--- src/rtl/arm_ctrl_pkg.sv ---
// Shared encodings for the multicycle ARM control unit: the main FSM state
// enum, the datapath mux-select constants and the instruction-class opcodes.
package arm_ctrl_pkg;

  typedef enum logic [3:0] {
    FETCH    = 4'd0,
    DECODE   = 4'd1,
    MEMADR   = 4'd2,
    MEMREAD  = 4'd3,
    MEMWB    = 4'd4,
    MEMWRITE = 4'd5,
    EXECUTER = 4'd6,
    EXECUTEI = 4'd7,
    ALUWB    = 4'd8,
    BRANCH   = 4'd9
  } state_t;

  localparam logic       ADR_PC        = 1'b0;
  localparam logic       ADR_ALUOUT    = 1'b1;

  localparam logic [1:0] SRCB_REG      = 2'b00;
  localparam logic [1:0] SRCB_IMM      = 2'b01;
  localparam logic [1:0] SRCB_FOUR     = 2'b10;

  localparam logic [1:0] RES_ALUOUT    = 2'b00;
  localparam logic [1:0] RES_DATA      = 2'b01;
  localparam logic [1:0] RES_ALURESULT = 2'b10;

  localparam logic [1:0] OP_DP         = 2'b00;
  localparam logic [1:0] OP_MEM        = 2'b01;
  localparam logic [1:0] OP_BR         = 2'b10;
  localparam logic [1:0] OP_UNDEF      = 2'b11;

endpackage

--- src/rtl/arm_fsm_outdec.sv ---
// Moore output decode for the main control FSM; reset masks every strobe and
// parks the selects at their FETCH values.
module arm_fsm_outdec
  import arm_ctrl_pkg::*;
(
  input  logic [3:0] i_state,
  input  logic [1:0] i_op,
  input  logic       i_mem_ready,
  input  logic       i_reset,
  output logic       o_mem_req,
  output logic       o_ir_write,
  output logic       o_next_pc,
  output logic       o_reg_w,
  output logic       o_mem_w,
  output logic       o_branch,
  output logic       o_adr_src,
  output logic       o_alu_src_a,
  output logic [1:0] o_alu_src_b,
  output logic [1:0] o_result_src,
  output logic       o_alu_op,
  output logic       o_illegal_op
);

  always_comb begin
    o_mem_req    = 1'b0;
    o_ir_write   = 1'b0;
    o_next_pc    = 1'b0;
    o_reg_w      = 1'b0;
    o_mem_w      = 1'b0;
    o_branch     = 1'b0;
    o_adr_src    = ADR_PC;
    o_alu_src_a  = 1'b0;
    o_alu_src_b  = SRCB_REG;
    o_result_src = RES_ALUOUT;
    o_alu_op     = 1'b0;
    o_illegal_op = 1'b0;

    case (i_state)
      FETCH: begin
        o_mem_req    = 1'b1;
        o_alu_src_a  = 1'b1;
        o_alu_src_b  = SRCB_FOUR;
        o_result_src = RES_ALURESULT;
        o_ir_write   = i_mem_ready;
        o_next_pc    = i_mem_ready;
      end
      DECODE: begin
        o_alu_src_a  = 1'b1;
        o_alu_src_b  = SRCB_FOUR;
        o_result_src = RES_ALURESULT;
        o_illegal_op = (i_op == OP_UNDEF);
      end
      MEMADR: o_alu_src_b = SRCB_IMM;
      MEMREAD: begin
        o_mem_req = 1'b1;
        o_adr_src = ADR_ALUOUT;
      end
      MEMWB: begin
        o_result_src = RES_DATA;
        o_reg_w      = 1'b1;
      end
      MEMWRITE: begin
        o_mem_req = 1'b1;
        o_mem_w   = 1'b1;
        o_adr_src = ADR_ALUOUT;
      end
      EXECUTER: o_alu_op = 1'b1;
      EXECUTEI: begin
        o_alu_src_b = SRCB_IMM;
        o_alu_op    = 1'b1;
      end
      ALUWB: o_reg_w = 1'b1;
      BRANCH: begin
        o_alu_src_b  = SRCB_IMM;
        o_result_src = RES_ALURESULT;
        o_branch     = 1'b1;
      end
      default: ;
    endcase

    // Reset overrides the decoded state so nothing is written while held.
    if (i_reset) begin
      o_mem_req    = 1'b0;
      o_ir_write   = 1'b0;
      o_next_pc    = 1'b0;
      o_reg_w      = 1'b0;
      o_mem_w      = 1'b0;
      o_branch     = 1'b0;
      o_illegal_op = 1'b0;
      o_adr_src    = ADR_PC;
      o_alu_src_a  = 1'b1;
      o_alu_src_b  = SRCB_FOUR;
      o_result_src = RES_ALURESULT;
      o_alu_op     = 1'b0;
    end
  end

endmodule

--- src/rtl/arm_main_fsm.sv ---
// Multicycle ARM main controller: state register and next-state logic, with
// per-state outputs delegated to arm_fsm_outdec.
module arm_main_fsm
  import arm_ctrl_pkg::*;
(
  input  logic       Clk,
  input  logic       Reset,
  input  logic [1:0] Op,
  input  logic [5:0] Funct,
  input  logic       MemReady,
  output logic       MemReq,
  output logic       IRWrite,
  output logic       NextPC,
  output logic       RegW,
  output logic       MemW,
  output logic       Branch,
  output logic       AdrSrc,
  output logic       ALUSrcA,
  output logic [1:0] ALUSrcB,
  output logic [1:0] ResultSrc,
  output logic       ALUOp,
  output logic       IllegalOp,
  output logic [3:0] State
);

  state_t r_state;
  state_t w_next;
  logic   w_imm;
  logic   w_load;

  assign w_imm  = Funct[5];
  assign w_load = Funct[0];

  always_ff @(posedge Clk) begin
    if (Reset) r_state <= FETCH;
    else       r_state <= w_next;
  end

  always_comb begin
    w_next = FETCH;
    case (r_state)
      FETCH:    w_next = MemReady ? DECODE : FETCH;
      DECODE: begin
        case (Op)
          OP_MEM:  w_next = MEMADR;
          OP_DP:   w_next = w_imm ? EXECUTEI : EXECUTER;
          OP_BR:   w_next = BRANCH;
          default: w_next = FETCH;
        endcase
      end
      MEMADR:   w_next = w_load ? MEMREAD : MEMWRITE;
      MEMREAD:  w_next = MemReady ? MEMWB : MEMREAD;
      MEMWRITE: w_next = MemReady ? FETCH : MEMWRITE;
      EXECUTER: w_next = ALUWB;
      EXECUTEI: w_next = ALUWB;
      default:  w_next = FETCH;
    endcase
  end

  assign State = r_state;

  arm_fsm_outdec u_outdec (
    .i_state      (r_state),
    .i_op         (Op),
    .i_mem_ready  (MemReady),
    .i_reset      (Reset),
    .o_mem_req    (MemReq),
    .o_ir_write   (IRWrite),
    .o_next_pc    (NextPC),
    .o_reg_w      (RegW),
    .o_mem_w      (MemW),
    .o_branch     (Branch),
    .o_adr_src    (AdrSrc),
    .o_alu_src_a  (ALUSrcA),
    .o_alu_src_b  (ALUSrcB),
    .o_result_src (ResultSrc),
    .o_alu_op     (ALUOp),
    .o_illegal_op (IllegalOp)
  );

endmodule

--- config.mk ---
export PLATFORM = ihp-sg13g2
export DESIGN_NAME = arm_main_fsm
export DESIGN_NICKNAME = d
export VERILOG_FILES = /design/src/rtl/arm_ctrl_pkg.sv /design/src/rtl/arm_fsm_outdec.sv /design/src/rtl/arm_main_fsm.sv
export SDC_FILE = /design/constraint.sdc
export NUM_CORES = 1
export LEC_CHECK = 0
export BUFFER_PORTS_ARGS = -buffer_cell sg13g2_buf_2
export CORE_AREA = 18 18 81 84
export DETAILED_ROUTE_END_ITERATION = 16
export DIE_AREA = 0 0 99 102
export GPL_ROUTABILITY_DRIVEN = 0
export PLACE_DENSITY = 0.49
export SYNTH_ARGS = -nofsm -noshare
export SYNTH_HDL_FRONTEND = slang
export SYNTH_HIERARCHICAL = 1
export SYNTH_SLANG_ARGS = --single-unit
--- constraint.sdc ---
create_clock -name Clk -period 1.15 [get_ports Clk]
set_input_delay 0.23 -clock Clk [delete_from_list [all_inputs] [get_ports Clk]]
set_output_delay 0.23 -clock Clk [all_outputs]
set_load 0.05 [all_outputs]
# == Word-level counts from Yosys, hierarchy flattened ==
# Index checks and enable logic that the tools add are counted.
# word_totals
regBits,4
input_bits,11
# op_classes
n_eq_ne,12
mux,29
reduce_logical,9
# ops
operator,n
case mux 4 bit (6 select lines),1
2-to-1 mux 1 bit,20
"equality test 4 x 3 -> 1 bit, second input constant",4
case mux 4 bit (3 select lines),1
2-to-1 mux 3 bit,3
OR reduction 3 bit,3
"equality test 4 x 2 -> 1 bit, second input constant",2
"equality test 4 bit, second input constant",2
case mux 2 bit (2 select lines),2
OR reduction 2 bit,4
"equality test 2 bit, second input constant",2
"equality test 4 x 1 -> 1 bit, second input constant",1
logical NOT 4 bit,1
2-to-1 mux 2 bit,2
"equality test 2 x 1 -> 1 bit, second input constant",1
logical NOT 2 bit,1

# == Longest topological paths before layout ==
# Gate-level depths: netlist (run 1).
# depth
word_depth,4
ltp_mapped,5

# == Modules after synthesis ==
# The synthesis (run 1) kept the hierarchy.
# by_module_without_submodules
module,n_inst,cells_per_inst,area_per_inst_um2,seq_area_each_um2
arm_main_fsm,1,31,449.9,196.0
arm_fsm_outdec,1,35,362.8,0.0

# == Worst setup path after synthesis (run 1) ==
# No wires, ideal clock.
# synth_timing
kind,register to output
start,register r_state[2] (netlist: State[2])
end,output ALUSrcB[1]
t_arrival_ps,1396
required_time_ps,920
setup_slack_ps,-476
stages_incl_launch_ff,6
cell_sequence,dfrbpq_1 > buf_8 > or2_1 > buf_4 > o21ai_1 > buf_1
# synth_between
elab_chain_cells,4
# synth_rtl
element,line_no,source
"start, declared",arm_main_fsm.sv:26,state_t r_state;
"start signal, assigned",arm_main_fsm.sv:36,else r_state <= w_next;
"equality test 4 x 2 -> 1 bit, or another cell as far along",arm_fsm_outdec.sv:38,case (i_state)
OR reduction 3 bit (no line) or OR reduction 2 bit (tied branches),--,
case mux 2 bit (2 select lines) (*),arm_fsm_outdec.sv:38,
2-to-1 mux 2 bit (*),arm_fsm_outdec.sv:82,if (i_reset) begin
"end, declared",arm_main_fsm.sv:19,"output logic [1:0] ALUSrcB,"
# Mark *: on every way between the ends. The rest lies on a longest branch, timed or not.

# == Worst setup path after layout (run 1) ==
# layout_timing
start,register r_state[1] (netlist: State[1])
end,output MemReq
# layout_between
elab_chain_cells,4
# layout_rtl
element,line_no,source
"equality test 4 x 2 -> 1 bit, or another cell as far along",arm_fsm_outdec.sv:38,
OR reduction 3 bit (no line) (*),--,
2-to-1 mux 1 bit (*),arm_fsm_outdec.sv:38,
2-to-1 mux 1 bit (*),arm_fsm_outdec.sv:82,
"end, declared",arm_main_fsm.sv:11,"output logic MemReq,"
# Marks and branches as above.

==> report_table.html, run 1 <==
<table>
<tr><th>Metric</th><th>Value</th></tr>
<tr><th colspan="2">Power</th></tr>
<tr><td>Sw Share</td><td>35.2%</td></tr>
<tr><td>Switching power total</td><td>between 150 and 200 uW</td></tr>
<tr><td>Peak supply drop</td><td>3.75 mV</td></tr>
<tr><td>Part of the total power dissipated in sequential elements</td><td>around 41%</td></tr>
<tr><td>Fraction of power consumed by the clock network</td><td>18.5%</td></tr>
<tr><td>Areal power density over the cells</td><td>459 nW/um^2</td></tr>
<tr><td>Combinational group share of total power</td><td>between 40% and 50%</td></tr>
<tr><td>Design internal power</td><td>346 uW</td></tr>
<tr><td>Leakage power</td><td>0.181 uW</td></tr>
<tr><th colspan="2">Synth</th></tr>
<tr><td>Synth warn</td><td>4</td></tr>
<tr><td>Post-synthesis xor/xnor area fraction</td><td>3.57%</td></tr>
<tr><td>Largest cells by area after synthesis</td><td>sg13g2_dfrbpq_1 (24%), sg13g2_nor3_1 (7.8%), sg13g2_o21ai_1 (7.8%)</td></tr>
<tr><td>Leading cell types by count after synthesis</td><td>sg13g2_nor3_1 (7), sg13g2_o21ai_1 (7), sg13g2_nor2_1 (6), sg13g2_nor2b_1 (6), sg13g2_inv_1 (5)</td></tr>
<tr><td>Seq/Total Area, Yosys</td><td>about a quarter</td></tr>
<tr><td>Multiplexer share of the synthesized area</td><td>approximately 2.2%</td></tr>
<tr><td>Number of synthesized register bits</td><td>4</td></tr>
<tr><td>Cell area after synthesis</td><td>slightly above 800 sq um</td></tr>
<tr><td>Primary flip-flop cell chosen by synthesis mapping</td><td>sg13g2_dfrbpq_1</td></tr>
<tr><td>Post-synthesis share of cell area spent on and, or, nand and nor gates</td><td>between 30% and 40%</td></tr>
<tr><td>Number of distinct standard cells referenced by the synthesized netlist</td><td>25</td></tr>
<tr><td>Post-Synthesis Mean Instance Area</td><td>approximately 12 sq um</td></tr>
<tr><td>Cell type with the largest total area after synthesis</td><td>sg13g2_dfrbpq_1</td></tr>
<tr><td>Post-synthesis cell count</td><td>66</td></tr>
<tr><td>Fraction of the mapped netlist area in compound gates</td><td>between 10% and 20%</td></tr>
<tr><td>Area share of the largest cell type after synthesis</td><td>24.1%</td></tr>
<tr><td>Dominant combinational cell family by area after synthesis</td><td>simple AND/OR/NAND/NOR gates</td></tr>
<tr><th colspan="2">Setup path</th></tr>
<tr><td>Max incr delay on CP</td><td>around 220 ps</td></tr>
<tr><td>Largest fanout on the critical path</td><td>8</td></tr>
<tr><td>CP top delay family</td><td>simple AND/OR/NAND/NOR gates</td></tr>
<tr><td>Kind of end point of the critical path</td><td>primary output</td></tr>
<tr><td>CP max-delay cell</td><td>sg13g2_dfrbpq_2</td></tr>
<tr><td>Crit path cell chain</td><td>or2_2, mux2_1, nor2b_2, buf_4</td></tr>
<tr><td>Buffers and inverters on the worst path</td><td>1</td></tr>
<tr><td>Worst EP arrival</td><td>860 ps</td></tr>
<tr><td>Startpoint-to-endpoint class of the critical path</td><td>register to primary output</td></tr>
<tr><td>Setup crit start kind</td><td>register</td></tr>
<tr><td>Reg2reg setup slack</td><td>180 ps</td></tr>
<tr><td>Data required, critical path</td><td>about 920 ps</td></tr>
<tr><th colspan="2">Timing</th></tr>
<tr><td>Final Max Tran Viols</td><td>0</td></tr>
<tr><td>Fin Hold WS</td><td>~300 ps</td></tr>
<tr><td>Final hold vios</td><td>0</td></tr>
<tr><td>Pins over their fanout limit</td><td>0</td></tr>
<tr><td>Unrepaired setup endpoints after global routing</td><td>true</td></tr>
<tr><td>Slew Limit Headroom</td><td>94.3%</td></tr>
<tr><td>Transition time of the tightest slew-check pin</td><td>142 ps</td></tr>
<tr><td>Clk_skew</td><td>a little over 7 ps</td></tr>
<tr><td>Number of endpoints failing setup at the final stage</td><td>0</td></tr>
<tr><td>Final worst path period share</td><td>roughly 94%</td></tr>
<tr><td>Max Freq</td><td>between 900 and 1000 MHz</td></tr>
<tr><td>Time the final worst path needs with I/O delays and setup</td><td>~1100 ps</td></tr>
<tr><th colspan="2">CTS</th></tr>
<tr><td>Insertion delay to the later sink of the worst-skew pair</td><td>around 140 ps</td></tr>
<tr><td>TritonCTS sink count</td><td>4</td></tr>
<tr><td>Clk slew on worst S/H paths</td><td>about 40 ps</td></tr>
<tr><td>Count of hold-fix buffers inserted at cts</td><td>0</td></tr>
<tr><td>CTS Root Cell</td><td>sg13g2_buf_2</td></tr>
<tr><td>TritonCTS clock tree</td><td>done</td></tr>
<tr><td>Clock buffer count from CTS</td><td>3</td></tr>
<tr><td>Longest Clk Path Bufs</td><td>2</td></tr>
<tr><td>Number of H-tree branching levels</td><td>1</td></tr>
<tr><th colspan="2">Drt</th></tr>
<tr><td>Initial DRT Pass Iterations</td><td>3</td></tr>
<tr><td>Detailed-route wire length</td><td>2160 um</td></tr>
<tr><td>Number of remaining DRC errors</td><td>0</td></tr>
<tr><td>First-iteration detailed-routing DRC count</td><td>45</td></tr>
<tr><td>Wirelength per Cell</td><td>roughly 21 um</td></tr>
<tr><td>Total number of vias</td><td>540</td></tr>
<tr><td>Final ANT Viol Nets</td><td>0</td></tr>
<tr><td>Via-to-Cell Ratio</td><td>~5.3</td></tr>
<tr><th colspan="2">Die</th></tr>
<tr><td>Die Wd</td><td>between 90 and 100 um</td></tr>
<tr><td>Die boundary height</td><td>around 100 um</td></tr>
<tr><td>Core Area</td><td>4010 sq um</td></tr>
<tr><td>Number of well taps</td><td>0</td></tr>
<tr><td>Top-Level Pins</td><td>29</td></tr>
<tr><td>Die Outline Area</td><td>between 10,000 and 15,000 sq um</td></tr>
<tr><td>Number of rows created at floorplan</td><td>17</td></tr>
<tr><td>Initial standard-cell utilization of the core</td><td>20.3%</td></tr>
<tr><th colspan="2">Global routing</th></tr>
<tr><td>Largest net degree at the start of global routing</td><td>9</td></tr>
<tr><td>Initial antenna violation count</td><td>0</td></tr>
<tr><td>Vias in the first global route</td><td>571</td></tr>
<tr><td>First-pass GRT wire length</td><td>around 3300 um</td></tr>
<tr><td>Remaining Overflow, GRT</td><td>0</td></tr>
<tr><td>Overall fraction of global-route tracks in use</td><td>between 2 and 3%</td></tr>
<tr><th colspan="2">Cells and area</th></tr>
<tr><td>Layout Area Growth over Synthesis</td><td>43.3%</td></tr>
<tr><td>Layout net count</td><td>around 110</td></tr>
<tr><td>Non-filler cells in the finished layout</td><td>102</td></tr>
<tr><td>Max reg flops</td><td>4</td></tr>
<tr><td>Filler Cells Inserted</td><td>~300</td></tr>
<tr><td>N_diodes</td><td>0</td></tr>
<tr><td>Share of post-route cells with drive strength above 1</td><td>a little over two fifths</td></tr>
<tr><th colspan="2">Min path</th></tr>
<tr><td>Path type of the worst min-delay path</td><td>input port to register</td></tr>
<tr><th colspan="2">Placed design</th></tr>
<tr><td>HPWL reported at the end of detailed placement</td><td>1760 um</td></tr>
<tr><td>Number of cells after detailed placement</td><td>97</td></tr>
<tr><td>Quantity of I/O buffers inserted on ports</td><td>24</td></tr>
<tr><th colspan="2">Outcome</th></tr>
<tr><td>Status</td><td>finished clean</td></tr>
<tr><th colspan="2">Job</th></tr>
<tr><td>Number of max-capacitance violations reported</td><td>0</td></tr>
</table>
-- layout by cell type, fill, tap and decap left out --
master,synthesis,routed
sg13g2_nor3_2,0,1
sg13g2_nor2b_1,6,5
sg13g2_buf_4,1,3
sg13g2_mux2_1,1,1
sg13g2_nand3b_1,1,1
sg13g2_nor4_2,2,2
sg13g2_inv_4,1,1
sg13g2_or2_2,0,1
sg13g2_a221oi_1,1,1
sg13g2_a21oi_2,0,1
sg13g2_o21ai_1,7,7
sg13g2_nor4_1,1,1
sg13g2_xnor2_1,2,2
sg13g2_buf_2,1,25
sg13g2_a22oi_1,4,4
sg13g2_nor2_1,6,5
sg13g2_tiehi,1,4
sg13g2_inv_1,5,5
sg13g2_nor3_1,7,6
sg13g2_or2_1,3,2
sg13g2_a21oi_1,3,2
sg13g2_nand2_1,3,2
sg13g2_nor2_2,0,1
sg13g2_nand2_2,0,1
sg13g2_and3_1,1,1
sg13g2_buf_8,1,1
sg13g2_nand4_1,1,1
sg13g2_nor2b_2,1,2
sg13g2_dfrbpq_2,0,4
sg13g2_buf_1,2,9
-- worst register-to-register path, stage delays in order (launching register included) --
cell	delay (ps)
sg13g2_dfrbpq_2	230
sg13g2_buf_1	170
sg13g2_nor2b_1	150
sg13g2_nor2b_1	120
sg13g2_o21ai_1	90
sg13g2_a21oi_1	90
-- timing repair --
action | 4_1_cts | 5_1_grt
setup endpoints to repair | 1 | 9
pin swaps | 0 | 1
setup buffers | 0 | 1
resized for setup | 1 | 10
-- final timing paths --
path / startpoint / to / cells past startpoint
worst max-delay path: State[1] / MemReq / 4
worst min-delay path: Op[1] / State[3] / 3
worst max register to register: State[1] / State[2] / 5
worst min register to register: State[2] / State[1] / 2
-- per-stage QoR --
stage,util (%),worst slack (ps),area (sq um),TNS (ps),total power [uW]
2_1_floorplan,-,-361,871,-1520,385
3_3_place_gp,26.7,82.9,1070,0,428
3_5_place_dp,26.7,64.6,1070,0,428
4_1_cts,27.7,26.1,1110,0,528
5_1_grt,29.0,-13.2,1160,-13.9,565
6_report,29.0,63.6,1160,0,535
-- kinds of logic (layout without fill, tap and decap cells) --
logic type / Yosys count / count (layout)
AO/OA/AOI/OAI: 15 / 15
flip-flops: 4 / 4
XOR/XNOR: 2 / 2
buffers and inverters: 11 / 44
AND/OR/NAND/NOR: 32 / 32
other: 1 / 4
multiplexers: 1 / 1
-- routing by layer --
| metal | share of wire (%) | wire (um) | vias up | global-route usage (%) |
|---|---|---|---|---|
| Metal1 | - | - | 299 | - |
| Metal2 | 56 | 1220 | 239 | 7.48 |
| Metal3 | 43 | 938 | 2 | 4.42 |
| Metal4 | 0.28 | 6 | 0 | 0 |
| Metal5 | 0 | 0 | - | 0 |
-- power groups by stage --
stage	combinational [uW]	sequential (uW)	clock, uW
after floorplan	145	241	0
after global placement	209	219	0
after detailed placement	208	219	0
after CTS	210	218	101
after global routing	235	220	110
final	218	218	99.1
-- cell type report --
type,count,area (sq um),area share (%)
Sequential cell,4,203,17.4
Clock buffer,4,34.5,2.96
Inverter,6,38.1,3.27
Timing Repair Buffer,34,325,27.9
Tie cell,4,29.0,2.49
Multi-Input combinational cell,50,535,46.0
No activity file was read; power rests on OpenSTA's default activity.
==> inputs of run 2 (changes only) <==
- REMOVE_ABC_BUFFERS: unset -> 1
- clock period: 1.15 -> 1.4 ns (I/O delays scaled with it)
==> run 2 against run 1 <==
Total power is 23% lower. Wire length is 2.0% lower. Core utilization is 2.6 points lower. Combinational power is 25% lower. Via count is 1.5% lower. Critical path type unchanged. Largest cell class unchanged.
==> report_table.html, run 2 (same netlist as run 1, synthesis figures left out) <==
<table>
<tr><th>Metric</th><th>Value</th></tr>
<tr><th colspan="2">Timing</th></tr>
<tr><td>Final hold vios</td><td>0 (unchanged)</td></tr>
<tr><td>Fin Hold WS</td><td>348 ps (was 302 ps)</td></tr>
<tr><td>Time the final worst path needs with I/O delays and setup</td><td>approximately 1200 ps</td></tr>
<tr><td>Unrepaired setup endpoints after global routing</td><td>false (was true)</td></tr>
<tr><td>Number of endpoints failing setup at the final stage</td><td>0 (unchanged)</td></tr>
<tr><td>Pins over their fanout limit</td><td>0 (unchanged)</td></tr>
<tr><td>Final Max Tran Viols</td><td>0 (unchanged)</td></tr>
<tr><td>Final worst path period share</td><td>a little under 90%</td></tr>
<tr><td>Slew Limit Headroom</td><td>92.4% (was 94.3%)</td></tr>
<tr><td>Accumulated negative setup slack</td><td>0 ps (unchanged)</td></tr>
<tr><td>Transition time of the tightest slew-check pin</td><td>189 ps (was 142 ps)</td></tr>
<tr><td>Final setup margin</td><td>183 ps (was 63.6 ps)</td></tr>
<tr><td>Max Freq</td><td>between 800 and 900 MHz</td></tr>
<tr><td>Clk_skew</td><td>1.15 ps (was 7.24 ps)</td></tr>
<tr><th colspan="2">CTS</th></tr>
<tr><td>Count of hold-fix buffers inserted at cts</td><td>0 (unchanged)</td></tr>
<tr><td>Number of H-tree branching levels</td><td>1 (unchanged)</td></tr>
<tr><td>Count of cells resized by post-cts repair</td><td>0 (was 1)</td></tr>
<tr><td>Insertion delay to the later sink of the worst-skew pair</td><td>140 ps (about the same)</td></tr>
<tr><td>Clock buffer count from CTS</td><td>3 (unchanged)</td></tr>
<tr><td>Buffers inserted during post-CTS setup optimization</td><td>0 (unchanged)</td></tr>
<tr><td>TritonCTS clock tree</td><td>done (unchanged)</td></tr>
<tr><td>Longest Clk Path Bufs</td><td>2 (unchanged)</td></tr>
<tr><td>Clk slew on worst S/H paths</td><td>30 ps (was 40 ps)</td></tr>
<tr><td>CTS Root Cell</td><td>sg13g2_buf_2 (unchanged)</td></tr>
<tr><td>TritonCTS sink count</td><td>4 (unchanged)</td></tr>
<tr><th colspan="2">Die</th></tr>
<tr><td>Die boundary height</td><td>102 um (unchanged)</td></tr>
<tr><td>Initial standard-cell utilization of the core</td><td>20.3% (unchanged)</td></tr>
<tr><td>Die Outline Area</td><td>10,100 sq um (unchanged)</td></tr>
<tr><td>Number of rows created at floorplan</td><td>17 (unchanged)</td></tr>
<tr><td>Top-Level Pins</td><td>29 (unchanged)</td></tr>
<tr><td>Number of well taps</td><td>0 (unchanged)</td></tr>
<tr><td>Core Area</td><td>4010 sq um (unchanged)</td></tr>
<tr><td>Die Wd</td><td>99 um (unchanged)</td></tr>
<tr><th colspan="2">Drt</th></tr>
<tr><td>First-iteration detailed-routing DRC count</td><td>35 (was 45)</td></tr>
<tr><td>Via-to-Cell Ratio</td><td>5.48 (was 5.29)</td></tr>
<tr><td>Wirelength per Cell</td><td>21.8 um (was 21.2 um)</td></tr>
<tr><td>Detailed-route wire length</td><td>2120 um (was 2160 um)</td></tr>
<tr><td>Final ANT Viol Nets</td><td>0 (unchanged)</td></tr>
<tr><td>Number of remaining DRC errors</td><td>0 (unchanged)</td></tr>
<tr><td>Initial DRT Pass Iterations</td><td>4 (was 3)</td></tr>
<tr><td>Total number of vias</td><td>532 (was 540)</td></tr>
<tr><th colspan="2">Global routing</th></tr>
<tr><td>First-pass GRT wire length</td><td>3450 um (was 3270 um)</td></tr>
<tr><td>Remaining Overflow, GRT</td><td>0 (unchanged)</td></tr>
<tr><td>Overall fraction of global-route tracks in use</td><td>3.10% (was 2.90%)</td></tr>
<tr><td>Largest net degree at the start of global routing</td><td>9 (unchanged)</td></tr>
<tr><td>Vias in the first global route</td><td>533 (was 571)</td></tr>
<tr><td>Initial antenna violation count</td><td>0 (unchanged)</td></tr>
<tr><th colspan="2">Setup path</th></tr>
<tr><td>Reg2reg setup slack</td><td>300 ps (was 180 ps)</td></tr>
<tr><td>Setup crit start kind</td><td>register (unchanged)</td></tr>
<tr><td>Data required, critical path</td><td>1120 ps (was 920 ps)</td></tr>
<tr><td>Cell count of the worst reg-to-reg path</td><td>6 (was 5)</td></tr>
<tr><td>Worst EP arrival</td><td>940 ps (was 860 ps)</td></tr>
<tr><td>Startpoint-to-endpoint class of the critical path</td><td>register to primary output (unchanged)</td></tr>
<tr><td>Largest fanout on the critical path</td><td>8 (unchanged)</td></tr>
<tr><td>Kind of end point of the critical path</td><td>primary output (unchanged)</td></tr>
<tr><th colspan="2">Cells and area</th></tr>
<tr><td>Layout net count</td><td>110 (was 114)</td></tr>
<tr><td>Most common cell after layout, fill and taps aside</td><td>sg13g2_buf_2 (unchanged)</td></tr>
<tr><td>Share of post-route cells with drive strength above 1</td><td>32.0% (was 42.2%)</td></tr>
<tr><td>Filler Cells Inserted</td><td>301 (was 292)</td></tr>
<tr><td>Layout Area Growth over Synthesis</td><td>30.6% (was 43.3%)</td></tr>
<tr><td>Post-route core utilization</td><td>26.5% (was 29.0%)</td></tr>
<tr><td>Final standard cell area without fillers</td><td>1060 sq um (was 1160 sq um)</td></tr>
<tr><td>Max reg flops</td><td>4 (unchanged)</td></tr>
<tr><td>N_diodes</td><td>0 (unchanged)</td></tr>
<tr><td>Commonest cells after routing, fill and taps aside</td><td>sg13g2_buf_2 (27), sg13g2_o21ai_1 (7), sg13g2_nor3_1 (7) (was sg13g2_buf_2 (25), sg13g2_buf_1 (9), sg13g2_o21ai_1 (7))</td></tr>
<tr><th colspan="2">Power</th></tr>
<tr><td>Areal power density over the cells</td><td>387 nW/um^2 (was 459 nW/um^2)</td></tr>
<tr><td>Peak supply drop</td><td>1.49 mV (was 3.75 mV)</td></tr>
<tr><td>Leakage power</td><td>0.185 uW (was 0.181 uW)</td></tr>
<tr><th colspan="2">Placed design</th></tr>
<tr><td>Standard cell area after detailed placement</td><td>1030 sq um (was 1070 sq um)</td></tr>
<tr><td>Worst slack, placed</td><td>207 ps (was 64.6 ps)</td></tr>
<tr><td>HPWL reported at the end of detailed placement</td><td>1770 um (was 1760 um)</td></tr>
<tr><td>Quantity of I/O buffers inserted on ports</td><td>24 (unchanged)</td></tr>
<tr><th colspan="2">Min path</th></tr>
<tr><td>Path type of the worst min-delay path</td><td>input port to register (unchanged)</td></tr>
<tr><td>Number of stages on the worst hold path</td><td>3 (unchanged)</td></tr>
<tr><th colspan="2">Outcome</th></tr>
<tr><td>Status</td><td>finished clean (unchanged)</td></tr>
<tr><th colspan="2">Job</th></tr>
<tr><td>Number of max-capacitance violations reported</td><td>0 (unchanged)</td></tr>
</table>
==> run 2: final timing paths <==
check | from | end
min | Op[1] | State[3]
min reg2reg | State[1] | State[3]
max | State[0] | RegW
max reg2reg | State[1] | State[2]
==> run 2: through the flow <==
stage                     instances  total power [uW]
after detailed placement         94               344
after CTS                        97               414
final                            97               411
after global placement           94               343
after global routing             97               435
after floorplan                  64               294
==> run 2: routing by layer <==
layer   part of all wire [%]  GRT usage, %  routed length (um)
Metal5                     0             0                   0
Metal4                  0.76             0                  16
Metal3                    42          4.12                 899
Metal2                    57          8.74                1200
==> run 2: power breakdown <==
| part | total (uW) | switching, uW | internal, uW |
|---|---|---|---|
| clock network | 69.6 | 27.8 | 41.7 |
| logic | 164 | 109 | 55.4 |
| registers | 177 | 10.7 | 167 |
| total | 411 | 147 | 264 |
==> run 2: worst max-delay path: stages (launching register included) <==
cell and delay, ps:
sg13g2_dfrbpq_1 240, sg13g2_buf_1 190, sg13g2_nor4_1 190, sg13g2_buf_2 190
==> run 2: cell type report <==
cell class	instances	area [sq um]	share of cell area [%]
tie cells	4	29.0	2.74
inverters	6	38.1	3.59
clock buffers	3	27.2	2.56
flip-flops and latches	4	196	18.5
repair buffers	30	261	24.6
multi-input cells	50	510	48.0
==> inputs of run 3 (changes only) <==
- PLACE_DENSITY: 0.49 -> 0.47
==> run 3 against run 2 <==
Sequential share of layout area hardly changed. Wire length is 1.2% higher. Critical path depth is 2 higher. Clock-buffer cell count stayed put. Largest cell class unchanged. Via count is 0.56% lower. Die area stayed put. Register-to-register slack better by 70 ps. Largest power group unchanged. Critical endpoint is now MemReq.
==> report_table.html, run 3 (same netlist as run 1, synthesis figures left out) <==
<table>
<tr><th>Metric</th><th>Value</th></tr>
<tr><th colspan="2">Die</th></tr>
<tr><td>Top-Level Pins</td><td>29 (unchanged)</td></tr>
<tr><td>Number of rows created at floorplan</td><td>17 (unchanged)</td></tr>
<tr><td>Die Outline Area</td><td>10,100 sq um (unchanged)</td></tr>
<tr><td>Die Wd</td><td>99 um (unchanged)</td></tr>
<tr><td>Initial standard-cell utilization of the core</td><td>20.3% (unchanged)</td></tr>
<tr><td>Number of well taps</td><td>0 (unchanged)</td></tr>
<tr><td>Core Area</td><td>4010 sq um (unchanged)</td></tr>
<tr><td>Die boundary height</td><td>102 um (unchanged)</td></tr>
<tr><th colspan="2">Setup path</th></tr>
<tr><td>Worst R2R Start</td><td>State[0] (was State[1])</td></tr>
<tr><td>Buffers and inverters on the worst path</td><td>2 (unchanged)</td></tr>
<tr><td>CP top delay family</td><td>buffers and inverters (unchanged)</td></tr>
<tr><td>End point of the critical path</td><td>MemReq (was RegW)</td></tr>
<tr><td>Kind of end point of the critical path</td><td>primary output (unchanged)</td></tr>
<tr><td>Cell count of the worst reg-to-reg path</td><td>5 (was 6)</td></tr>
<tr><td>Max incr delay on CP</td><td>250 ps (was 240 ps)</td></tr>
<tr><td>Largest fanout on the critical path</td><td>7 (was 8)</td></tr>
<tr><td>Critical Path Source</td><td>State[1] (was State[0])</td></tr>
<tr><td>Worst EP arrival</td><td>950 ps (was 940 ps)</td></tr>
<tr><td>Startpoint-to-endpoint class of the critical path</td><td>register to primary output (unchanged)</td></tr>
<tr><td>Crit path cell chain</td><td>buf_1, xnor2_1, mux2_1, nor2b_2, buf_2 (was buf_1, nor4_1, buf_2)</td></tr>
<tr><td>Data required, critical path</td><td>1120 ps (about the same)</td></tr>
<tr><td>Reg2reg setup slack</td><td>370 ps (was 300 ps)</td></tr>
<tr><td>Setup crit start kind</td><td>register (unchanged)</td></tr>
<tr><td>CP max-delay cell</td><td>sg13g2_dfrbpq_1 (unchanged)</td></tr>
<tr><td>Levels on crit path</td><td>5 (was 3)</td></tr>
<tr><td>Endpoint of the worst-slack reg-to-reg timing path</td><td>State[0] (was State[2])</td></tr>
<tr><th colspan="2">Drt</th></tr>
<tr><td>First-iteration detailed-routing DRC count</td><td>27 (was 35)</td></tr>
<tr><td>Final ANT Viol Nets</td><td>0 (unchanged)</td></tr>
<tr><td>Total number of vias</td><td>529 (was 532)</td></tr>
<tr><td>Number of remaining DRC errors</td><td>0 (unchanged)</td></tr>
<tr><td>Via-to-Cell Ratio</td><td>5.45 (was 5.48)</td></tr>
<tr><td>Wirelength per Cell</td><td>22.1 um (was 21.8 um)</td></tr>
<tr><td>Initial DRT Pass Iterations</td><td>4 (unchanged)</td></tr>
<tr><td>Detailed-route wire length</td><td>2150 um (was 2120 um)</td></tr>
<tr><th colspan="2">CTS</th></tr>
<tr><td>Count of hold-fix buffers inserted at cts</td><td>0 (unchanged)</td></tr>
<tr><td>Number of H-tree branching levels</td><td>1 (unchanged)</td></tr>
<tr><td>Clk slew on worst S/H paths</td><td>30 ps (about the same)</td></tr>
<tr><td>Count of cells resized by post-cts repair</td><td>0 (unchanged)</td></tr>
<tr><td>Longest Clk Path Bufs</td><td>2 (unchanged)</td></tr>
<tr><td>Buffers inserted during post-CTS setup optimization</td><td>0 (unchanged)</td></tr>
<tr><td>CTS Root Cell</td><td>sg13g2_buf_2 (unchanged)</td></tr>
<tr><td>TritonCTS clock tree</td><td>done (unchanged)</td></tr>
<tr><td>Clock buffer count from CTS</td><td>3 (unchanged)</td></tr>
<tr><td>Insertion delay to the later sink of the worst-skew pair</td><td>140 ps (about the same)</td></tr>
<tr><td>TritonCTS sink count</td><td>4 (unchanged)</td></tr>
<tr><th colspan="2">Cells and area</th></tr>
<tr><td>Post-route core utilization</td><td>26.5% (about the same)</td></tr>
<tr><td>Layout net count</td><td>110 (unchanged)</td></tr>
<tr><td>Final standard cell area without fillers</td><td>1060 sq um (about the same)</td></tr>
<tr><td>N_diodes</td><td>0 (unchanged)</td></tr>
<tr><td>Share of post-route cells with drive strength above 1</td><td>33.0% (was 32.0%)</td></tr>
<tr><td>Most common cell after layout, fill and taps aside</td><td>sg13g2_buf_2 (unchanged)</td></tr>
<tr><td>Commonest cells after routing, fill and taps aside</td><td>sg13g2_buf_2 (28), sg13g2_o21ai_1 (7), sg13g2_nor3_1 (7) (was sg13g2_buf_2 (27), sg13g2_o21ai_1 (7), sg13g2_nor3_1 (7))</td></tr>
<tr><td>Max reg flops</td><td>4 (unchanged)</td></tr>
<tr><td>Multi-input gate area</td><td>510 sq um (unchanged)</td></tr>
<tr><td>Layout Area Growth over Synthesis</td><td>30.8% (was 30.6%)</td></tr>
<tr><td>Footprint of the flip-flops and latches</td><td>196 sq um (unchanged)</td></tr>
<tr><td>Non-filler cells in the finished layout</td><td>97 (unchanged)</td></tr>
<tr><td>Filler Cells Inserted</td><td>300 (was 301)</td></tr>
<tr><th colspan="2">Power</th></tr>
<tr><td>Combinational group share of total power</td><td>40.2% (was 40.0%)</td></tr>
<tr><td>Switching power total</td><td>150 uW (was 147 uW)</td></tr>
<tr><td>Peak supply drop</td><td>2.82 mV (was 1.49 mV)</td></tr>
<tr><td>Part of the total power dissipated in sequential elements</td><td>42.6% (was 43.1%)</td></tr>
<tr><td>Leakage power</td><td>0.184 uW (was 0.185 uW)</td></tr>
<tr><td>Design internal power</td><td>265 uW (was 264 uW)</td></tr>
<tr><td>Sw Share</td><td>36.2% (was 35.8%)</td></tr>
<tr><td>Fraction of power consumed by the clock network</td><td>17.2% (was 16.9%)</td></tr>
<tr><td>Areal power density over the cells</td><td>390 nW/um^2 (was 387 nW/um^2)</td></tr>
<tr><th colspan="2">Timing</th></tr>
<tr><td>Number of endpoints failing setup at the final stage</td><td>0 (unchanged)</td></tr>
<tr><td>Final hold vios</td><td>0 (unchanged)</td></tr>
<tr><td>Clk_skew</td><td>1.40 ps (was 1.15 ps)</td></tr>
<tr><td>Unrepaired setup endpoints after global routing</td><td>false (unchanged)</td></tr>
<tr><td>Fin Hold WS</td><td>358 ps (was 348 ps)</td></tr>
<tr><td>Time the final worst path needs with I/O delays and setup</td><td>1230 ps (was 1220 ps)</td></tr>
<tr><td>Max Freq</td><td>810 MHz (was 822 MHz)</td></tr>
<tr><td>Slew Limit Headroom</td><td>93.5% (was 92.4%)</td></tr>
<tr><td>Final setup margin</td><td>165 ps (was 183 ps)</td></tr>
<tr><td>Transition time of the tightest slew-check pin</td><td>164 ps (was 189 ps)</td></tr>
<tr><td>Final Max Tran Viols</td><td>0 (unchanged)</td></tr>
<tr><td>Pins over their fanout limit</td><td>0 (unchanged)</td></tr>
<tr><td>Final worst path period share</td><td>88.2% (was 86.9%)</td></tr>
<tr><th colspan="2">Placed design</th></tr>
<tr><td>Quantity of I/O buffers inserted on ports</td><td>24 (unchanged)</td></tr>
<tr><td>Number of cells after detailed placement</td><td>94 (unchanged)</td></tr>
<tr><td>Standard cell area after detailed placement</td><td>1040 sq um (was 1030 sq um)</td></tr>
<tr><td>Worst slack, placed</td><td>238 ps (was 207 ps)</td></tr>
<tr><td>HPWL reported at the end of detailed placement</td><td>1780 um (was 1770 um)</td></tr>
<tr><th colspan="2">Job</th></tr>
<tr><td>Number of max-capacitance violations reported</td><td>0 (unchanged)</td></tr>
<tr><th colspan="2">Global routing</th></tr>
<tr><td>Vias in the first global route</td><td>588 (was 533)</td></tr>
<tr><td>Overall fraction of global-route tracks in use</td><td>3.19% (was 3.10%)</td></tr>
<tr><td>First-pass GRT wire length</td><td>3520 um (was 3450 um)</td></tr>
<tr><td>Largest net degree at the start of global routing</td><td>9 (unchanged)</td></tr>
<tr><td>Initial antenna violation count</td><td>0 (unchanged)</td></tr>
<tr><td>Remaining Overflow, GRT</td><td>0 (unchanged)</td></tr>
<tr><th colspan="2">Min path</th></tr>
<tr><td>Path type of the worst min-delay path</td><td>input port to register (unchanged)</td></tr>
<tr><th colspan="2">Outcome</th></tr>
<tr><td>Status</td><td>finished clean (unchanged)</td></tr>
</table>
-- run 3: worst min path at each step --
stage,startpoint,endpoint,depth (start not counted)
floorplan,Op[1],State[3],2
global placement,State[3],State[2],2
detailed placement,State[3],State[2],2
CTS,Op[1],State[3],3
global route,Funct[0],State[1],3
finish,Op[1],State[3],3
-- run 3: power by group through the flow --
stage                     clock (uW)  combinational, uW  sequential, uW
after floorplan                    0               94.4             199
after global placement             0                167             178
after detailed placement           0                167             178
after CTS                       72.2                168             177
after global routing            80.5                182             178
final                           71.2                167             177
-- run 3: cell type report --
| class | instances | area share, % |
|---|---|---|
| Clock buffer | 3 | 2.56 |
| Timing Repair Buffer | 30 | 24.7 |
| Inverter | 6 | 3.58 |
| Multi-Input combinational cell | 50 | 48.0 |
| Tie cell | 4 | 2.73 |
| Sequential cell | 4 | 18.4 |
-- run 3: worst reg2reg max path, stage by stage (launching register included) --
cell and delay [ps]:
sg13g2_dfrbpq_1 270, sg13g2_buf_2 180, sg13g2_inv_4 50, sg13g2_nor4_2 160
sg13g2_o21ai_1 80, sg13g2_a221oi_1 150
-- run 3: metal layers --
layer	wire [um]	global-route usage (%)
Metal4	22	0
Metal3	1100	5.65
Metal2	1030	7.24
Metal5	0	0
-- run 3: stage by stage --
| stage | setup TNS [ps] | total power, uW |
|---|---|---|
| final | 0 | 415 |
| after global routing | 0 | 440 |
| after CTS | 0 | 417 |
| after detailed placement | 0 | 345 |
| after global placement | 0 | 345 |
| after floorplan | -942 | 294 |
